<file path="config.mk">
export PLATFORM = ihp-sg13g2
export DESIGN_NAME = boxcar_decimator
export DESIGN_NICKNAME = d
export VERILOG_FILES = /design/src/rtl/rfkit_dsp_pkg.sv /design/src/rtl/boxcar_decimator.sv
export SDC_FILE = /design/constraint.sdc
export NUM_CORES = 1
export LEC_CHECK = 0
export ABC_AREA = 0
export BUFFER_PORTS_ARGS = -buffer_cell sg13g2_buf_4
export CELL_PAD_IN_SITES_DETAIL_PLACEMENT = 1
export CELL_PAD_IN_SITES_GLOBAL_PLACEMENT = 2
export CORE_UTILIZATION = 37
export DETAILED_ROUTE_END_ITERATION = 7
export PLACE_DENSITY = 0.83
export REMOVE_ABC_BUFFERS = 1
export SYNTH_ARGS = -nofsm -noshare
export SYNTH_HDL_FRONTEND = slang
export SYNTH_SLANG_ARGS = --single-unit
</file>
<file path="constraint.sdc">
create_clock -name clk -period 2.5 [get_ports clk]
set_clock_uncertainty 0.1 [all_clocks]
set_input_delay 0.25 -clock clk [delete_from_list [all_inputs] [get_ports clk]]
set_output_delay 0.25 -clock clk [all_outputs]
set_load 0.03 [all_outputs]
</file>
<file path="src/rtl/rfkit_dsp_pkg.sv">
// Shared DSP definitions for the rfkit sample chain: the default sample type
// and the accumulator sizing helper used by the decimation blocks.
package rfkit_dsp_pkg;

    localparam int SampleBits = 12;

    typedef logic signed [SampleBits-1:0] sample_t;

    // Summing 2**log2_n signed words needs log2_n extra bits of headroom.
    function automatic int acc_width(input int word_bits, input int log2_n);
        return word_bits + log2_n;
    endfunction

endpackage

</file>
<file path="src/rtl/boxcar_decimator.sv">
// Boxcar decimator: averages each block of 2**DecimationLog2 accepted samples.
// Define BOXCAR_DECIMATOR_ROUND_EN to round half up instead of flooring.
module boxcar_decimator
    import rfkit_dsp_pkg::*;
#(
    parameter int WordLengthBits = 12,
    parameter int DecimationLog2 = 2
) (
    input  logic                             clk,
    input  logic                             rst,
    input  logic signed [WordLengthBits-1:0] in,
    input  logic                             in_valid,
    output logic                             in_ready,
    output logic signed [WordLengthBits-1:0] out,
    output logic                             out_valid,
    input  logic                             out_ready
);

    localparam int AccBits = acc_width(WordLengthBits, DecimationLog2);
    localparam logic [DecimationLog2-1:0] CountLast = '1;
    localparam logic [DecimationLog2-1:0] CountStep = DecimationLog2'(1);

    logic signed [AccBits-1:0]        acc;
    logic        [DecimationLog2-1:0] count;
    logic signed [AccBits-1:0]        in_ext;
    logic signed [AccBits-1:0]        sum;
    logic signed [AccBits-1:0]        rounded;
    logic signed [WordLengthBits-1:0] scaled;
    logic                             accept;
    logic                             dump;

    // A full output register stalls the input unless it is drained this cycle.
    assign in_ready = !out_valid || out_ready;
    assign accept   = in_valid && in_ready;
    assign dump     = accept && (count == CountLast);

    always_comb begin
        in_ext = {{DecimationLog2{in[WordLengthBits-1]}}, in};
        sum    = acc + in_ext;
`ifdef BOXCAR_DECIMATOR_ROUND_EN
        rounded = sum + AccBits'(1 << (DecimationLog2 - 1));
`else
        rounded = sum;
`endif
        // The mean of N words of WordLengthBits always fits back into WordLengthBits.
        scaled = WordLengthBits'(rounded >>> DecimationLog2);
    end

    // NOTE: state is updated with non-blocking assignments so every register
    // samples the pre-edge values, independent of statement order.
    always_ff @(posedge clk or negedge rst) begin
        if (!rst) begin
            acc       <= '0;
            count     <= '0;
            out       <= '0;
            out_valid <= 1'b0;
        end else begin
            if (accept) begin
                if (dump) begin
                    acc   <= '0;
                    count <= '0;
                    out   <= scaled;
                end else begin
                    acc   <= sum;
                    count <= count + CountStep;
                end
            end
            if (dump) begin
                out_valid <= 1'b1;
            end else if (out_ready) begin
                out_valid <= 1'b0;
            end
        end
    end

endmodule

</file>
Yosys cells after proc, flatten, opt, wreduce, memory -nomap -nowiden. Cells that the tools add are included.

Register bits: 29. Bits in latches: 0. Bits in writable memories: 0. ROM bits: 0. Output and inout port bits: 14. Logic and storage cells: 17. Memories kept: 0.

$add $sub $neg: 2. $mul: 0. Div/mod/pow operators: 0. Magnitude comparators: 0. Eq/ne operators: 1. Shift-type cells: 0. Muxes and demuxes: 4. Bitwise logic cells: 0. Reductions and logical operators: 6.

Operator list (number): 14-bit by 12-bit adder with 14-bit output (1); 14-bit 2-to-1 mux (1); 2-bit by 1-bit adder with 2-bit output, second input constant (1); 2-bit equality test, second input constant (1); 1-bit logical AND (2); 1-bit 2-to-1 mux (2); 2-bit 2-to-1 mux (1); 2-bit AND reduction (1); 2-bit nonzero test (1); 1-bit logical NOT (1); 1-bit logical OR (1).

Depth between registers and ports, before layout. Gate-level depths: netlist of the first run.

Depth after elaboration: 5. Mapped depth: 11.

Worst setup path before layout of the first run. Ideal clock, no wire load.

Kind: input to register. From: input port in[2]. To: register acc[12]. Setup time: 119 ps. Data arrival time: 1555 ps. Data required time: 2281 ps. Setup slack: 726 ps. Stages: 9. Cells stage by stage: or2_1 a221oi_1 or3_1 a221oi_1 or4_1 nand4_1 nand4_1 and4_1 a21o_1.

Longest elaborated chain between the ends: 2.

RTL lines: start: declaration (line boxcar_decimator.sv:11) `input logic signed [WordLengthBits-1:0] in,`; 14-bit by 12-bit adder with 14-bit output (line boxcar_decimator.sv:39) `sum = acc + in_ext;`; 14-bit 2-to-1 mux (line boxcar_decimator.sv:59) `if (dump) begin`; end signal: assignment (line boxcar_decimator.sv:64) `acc <= sum;`; end: declaration (line boxcar_decimator.sv:23) `logic signed [AccBits-1:0] acc;`.

Every way passes these cells. A chain may end at the register's enable or synchronous reset.

Worst setup path in the final report of the first run.
From: register acc[5]. To: register out[9].

Longest elaborated chain between the ends: 1.

RTL lines: 14-bit by 12-bit adder with 14-bit output (line boxcar_decimator.sv:39); end signal: assignment (line boxcar_decimator.sv:62) `out <= scaled;`; end: declaration (line boxcar_decimator.sv:14) `output logic signed [WordLengthBits-1:0] out,`.

Every way passes these cells.

==> run metrics, run 1 <==
DR iter-0 viols 105; dominant synthesized flop cell dfrbpq_1; Routed Antenna Nets 0; core area 0.00916 sq mm; Setup Slack @ Placement 0.471 ns; critical path arrival 1.98 ns; Comb power frac 0.430; Clk Latency, worst-skew pair 0.22 ns; Synth area leaders dfrbpq_1 41%, o21ai_1 7.3%, xnor2_1 7.1%; sw power 806 uW; vias in the first global route 1,946; Final HPWL DP 5480 microns; vias per cell 6.27; PortBufs 29; Post-CTS Setup Repair Bufs 0; Synth cell types 31; DP Cell Count 276; pin count of the biggest net entering global routing 9; clock root cell buf_4; n_taps 0; R2R Path End out[9]; PostCTS Resize Cnt 0; final WL 7080 microns; clock buffer depth 2; IO Pins 30; Power Dens Cells 565 mW/mm^2; internal power 1.50 mW; first-pass GRT wire length 11,500 microns; cell family with most CP delay simple AND/OR/NAND/NOR gates; CP required 2.49 ns; hold buffers post-CTS 0; total CTS buffers 9; Slew HR 0.882; Slew @ Worst Pin 0.296 ns; GP Congestion 0.479; Initial Util 0.382; row cnt 25; WL/cell 24.6 microns; status completed; DR pass1 iterations 4; Crit Path Class reg -> reg; die width 132 microns; final worst slack 0.507 ns; Seq pwr share 0.459; max_cap viols 0; CP Max Fanout 7; Clock Sinks 29; Overall Global Routing Usage 0.0592; synthesized area per cell 14.4 sq um; non-filler cells, final 288; Max H-tree Level 3; Slowest Stage Delay on Critical Path 0.26 ns; Clock Power Share 0.111; CTS tree done; Yosys reg bits 29; setup repair after global routing missed its margin false; worst r2r path cells 11; commonest cells in the netlist 31 x nand2_1, 29 x dfrbpq_1, 28 x o21ai_1, 19 x nor2_1, 17 x xnor2_1; die area 0.0175 sq mm; Setup TNS Final 0 ns; CP Capture Type register; final hold vios 0; Hold WC Path Type in -> async; maximum clock rate 502 MHz; ant diodes 0; Startpoint Class register; max-fanout violation count 0; fraction of power spent switching nets 0.349; YS warnings 1; clock slew at reported path FFs 0.04 ns; ratio of cells with drive above 1 in the final layout 0.149; period utilization 0.797; Die H 132 microns; R2R setup slack 0.51 ns; Cells after Synth 243; initial antenna violation count 0; Nets 303; synthesized area 0.00350 sq mm; GR Overflow Total 0; sequential area share after synthesis 0.406; count leader, synth nand2_1; Area Growth Syn to Fin 16.8%; worst vdd ir 0.00316 V; Critical path buffers and inverters 1; Setup Viol. Count Final 0; total number of vias 1,806; Hold Slack 0.151 ns; fin. max-slew vios 0; Yosys top cell area share 0.406; minimum clock period 1.99 ns; Crit-path slowest cell nor3_1; Leak 310 nW; worst-path cell chain buf_1 -> nor3_1 -> o21ai_1 -> a21oi_1 -> or3_1 -> a221oi_1 -> nor3_1 -> a221oi_1 -> nand3b_1 -> xnor2_1 -> o21ai_1; DRC Markers 0; worst r2r src acc[5]; cell accounting for the most synthesized area dfrbpq_1
==> how the worst max path moves through the flow <==
stage,start,endpoint,slack (ns),cells after the start
6_report,acc[5],out[9],0.51,11
3_5_place_dp,in[2],out[9],0.47,10
5_1_grt,acc[5],acc[12],0.30,11
4_1_cts,acc[5],out[9],0.51,11
3_3_place_gp,in[2],acc[12],0.52,10
2_1_floorplan,out_valid,acc[13],0.27,7
==> power groups by stage <==
stage               clock network (mW)  logic [mW]  registers, mW
floorplan                            0       0.583           1.14
global placement                     0       0.980           1.06
detailed placement                   0       0.999           1.07
CTS                              0.263        1.00           1.06
global route                     0.286        1.11           1.08
finish                           0.256       0.993           1.06
==> state kept, by name, indices dropped and copies added (netlist names) <==
| register | count |
|---|---|
| out | 12 |
| count | 2 |
| out_valid | 1 |
| acc | 14 |
==> per-layer routing <==
metal   routed length [microns]  track usage  up-vias
Metal5                        0            0        -
Metal4                       51            0        0
Metal3                     3270       0.0982        4
Metal2                     3760        0.144      848
Metal1                        -            -      954
==> cell families (layout without fill, tap and decap cells) <==
family | Yosys count | count (layout) | share of synthesized area
DFF | 29 | 29 | 0.406
AOI/OAI and AO/OA | 66 | 66 | 0.197
buffers and inverters | 24 | 69 | 0.0461
and+or+nand+nor | 100 | 100 | 0.251
xor gates and xnor gates | 24 | 24 | 0.0995
==> area by class of cell <==
class / instances / area (sq um)
Fill cell: 664 / 5070
Timing Repair Buffer: 45 / 537
Clock buffer: 9 / 131
Clock inverter: 3 / 16.3
Inverter: 12 / 65.3
Sequential cell: 29 / 1420
Multi-Input combinational cell: 190 / 1920
==> worst register-to-register path, stage by stage (launching register included) <==
cell	delay (ns)
dfrbpq_1	0.19
buf_1	0.13
nor3_1	0.14
o21ai_1	0.08
a21oi_1	0.19
or3_1	0.16
a221oi_1	0.10
nor3_1	0.26
a221oi_1	0.09
nand3b_1	0.21
xnor2_1	0.14
o21ai_1	0.08
==> placed cells by master (no fill, tap or decap), types with 8 or more instances in the layout <==
| cell type | n |
|---|---|
| a21o_1 | 16 |
| nor3_1 | 8 |
| inv_1 | 15 |
| buf_1 | 16 |
| nor2_1 | 19 |
| xnor2_1 | 17 |
| o21ai_1 | 28 |
| nand3_1 | 8 |
| a21oi_1 | 11 |
| dfrbpq_1 | 29 |
| buf_4 | 38 |
| nand2_1 | 31 |
==> metrics by stage <==
step	total power, mW	cell area (sq um)	util
after floorplan	1.72	3400	-
after global placement	2.04	3940	0.430
after detailed placement	2.06	3940	0.430
after CTS	2.33	4090	0.446
after global routing	2.47	4090	0.446
final	2.31	4090	0.446
(Power assumes the default switching activity.)
==> inputs of run 2 (changes only) <==
- clock period: 2.5 -> 2 ns (I/O delays scaled with it)
==> run metrics, run 2 (synthesis results as in run 1) <==
CP Capture Type register; clock buffer depth 2; clock slew at reported path FFs 0.04 ns; most flop-heavy register acc; total number of vias 1,804; core area 0.00916 sq mm; vias per cell 6.14; ratio of cells with drive above 1 in the final layout 0.156; vias in the first global route 1,928; critical path arrival 1.86 ns; DR pass1 iterations 4; Slew HR 0.893; maximum clock rate 540 MHz; Initial Util 0.382; DRC Markers 0; Hold Slack 0.0787 ns; total CTS buffers 9; Startpoint Class register; first-pass GRT wire length 11,700 microns; CP Max Fanout 4; Die H 132 microns; Crit-path slowest cell dfrbpq_1; final non-filler cell area 0.00415 sq mm; Finished Core Util 0.452; DP Cell Count 282; max_cap viols 0; commonest non-fill, non-tap cell in the layout buf_4; final WL 7160 microns; internal power 1.89 mW; worst r2r path cells 10; status completed; Hold WC Path Type in -> async; hold buffers post-CTS 0; minimum clock period 1.85 ns; PostCTS Resize Cnt 0; Overall Global Routing Usage 0.0601; Seq pwr share 0.453; Post-DP Area 0.00398 sq mm; final worst slack 0.150 ns; Setup Slack @ Placement 0.0597 ns; final hold vios 0; setup repair after global routing missed its margin false; Leak 307 nW; DR iter-0 viols 92; Clock Power Share 0.114; fin. max-slew vios 0; fraction of power spent switching nets 0.350; PortBufs 29; Routed Antenna Nets 0; ant diodes 0; Post-CTS Setup Repair Bufs 0; non-filler cells, final 294; Slew @ Worst Pin 0.268 ns; period utilization 0.925; worst setup path start acc[1]; clock root cell buf_4; row cnt 25; n_taps 0; worst vdd ir 0.00432 V; die area 0.0175 sq mm; Area Growth Syn to Fin 18.5%; GP Congestion 0.480; worst r2r src acc[1]; Clk Latency, worst-skew pair 0.23 ns; Comb power frac 0.433; Overall Power 2.91 mW; GR Overflow Total 0; R2R Path End acc[12]; sw power 1.02 mW; Nets 309; initial antenna violation count 0; R2R setup slack 0.15 ns; Max H-tree Level 3; Power Dens Cells 703 mW/mm^2; max-fanout violation count 0; CTS tree done; commonest cells after routing, fill and taps aside 38 x buf_4, 31 x nand2_1, 29 x dfrbpq_1; biggest regs acc (14), out (12), count (2); Final HPWL DP 5600 microns; die width 132 microns; CP required 2.01 ns; Setup Viol. Count Final 0; Largest register FFs 14; pin count of the biggest net entering global routing 9; WL/cell 24.4 microns; worst-path cell chain nand2_2 -> a21oi_2 -> a221oi_1 -> or3_1 -> a221oi_1 -> or4_1 -> nand4_1 -> nand4_1 -> and4_1 -> a21o_1; Setup TNS Final 0 ns; IO Pins 30; Crit Path Class reg -> reg; Clock Sinks 29; Slowest Stage Delay on Critical Path 0.23 ns
run 2: changes by cell type in the layout (fill, tap and decap cells not counted):
cell | before | now
buf_1 | 16 | 20
nor4_2 | 1 | 2
nor4_1 | 5 | 4
buf_2 | 0 | 2
run 2: power groups by stage:
stage | sequential (mW) | combinational (mW) | clock [mW]
final | 1.32 | 1.26 | 0.331
after global routing | 1.35 | 1.40 | 0.369
after CTS | 1.33 | 1.27 | 0.337
after detailed placement | 1.33 | 1.26 | 0
after global placement | 1.33 | 1.24 | 0
after floorplan | 1.43 | 0.729 | 0
run 2: routing by layer:
layer / track usage / vias up / wire length (microns)
Metal1: - / 967 / -
Metal2: 0.148 / 831 / 3920
Metal5: 0 / - / 0
Metal4: 0 / 0 / 25
Metal3: 0.0980 / 6 / 3210
run 2: cell type report:
type / count / area [sq um]
clock buffer: 9 / 131
clock inverter: 3 / 16.3
fill: 671 / 5020
inverter: 12 / 65.3
multi-input combinational: 190 / 1930
sequential: 29 / 1420
timing repair buffer: 51 / 584
run 2: critical path: cells and delay by family, from the launching register on:
family / cells / cell delay (ns)
flip-flops: 1 / 0.23
AO/OA/AOI/OAI: 4 / 0.49
AND/OR/NAND/NOR: 6 / 0.93
run 2: how the worst max path moves through the flow:
| stage | endpoint | slack (ns) | cells after the start |
|---|---|---|---|
| after detailed placement | out[10] | 0.06 | 13 |
| after global routing | acc[12] | 0.0004 | 11 |
| after CTS | out[10] | 0.07 | 12 |
| final | acc[12] | 0.15 | 10 |
| after global placement | acc[12] | 0.15 | 11 |
| after floorplan | acc[13] | -0.23 | 7 |
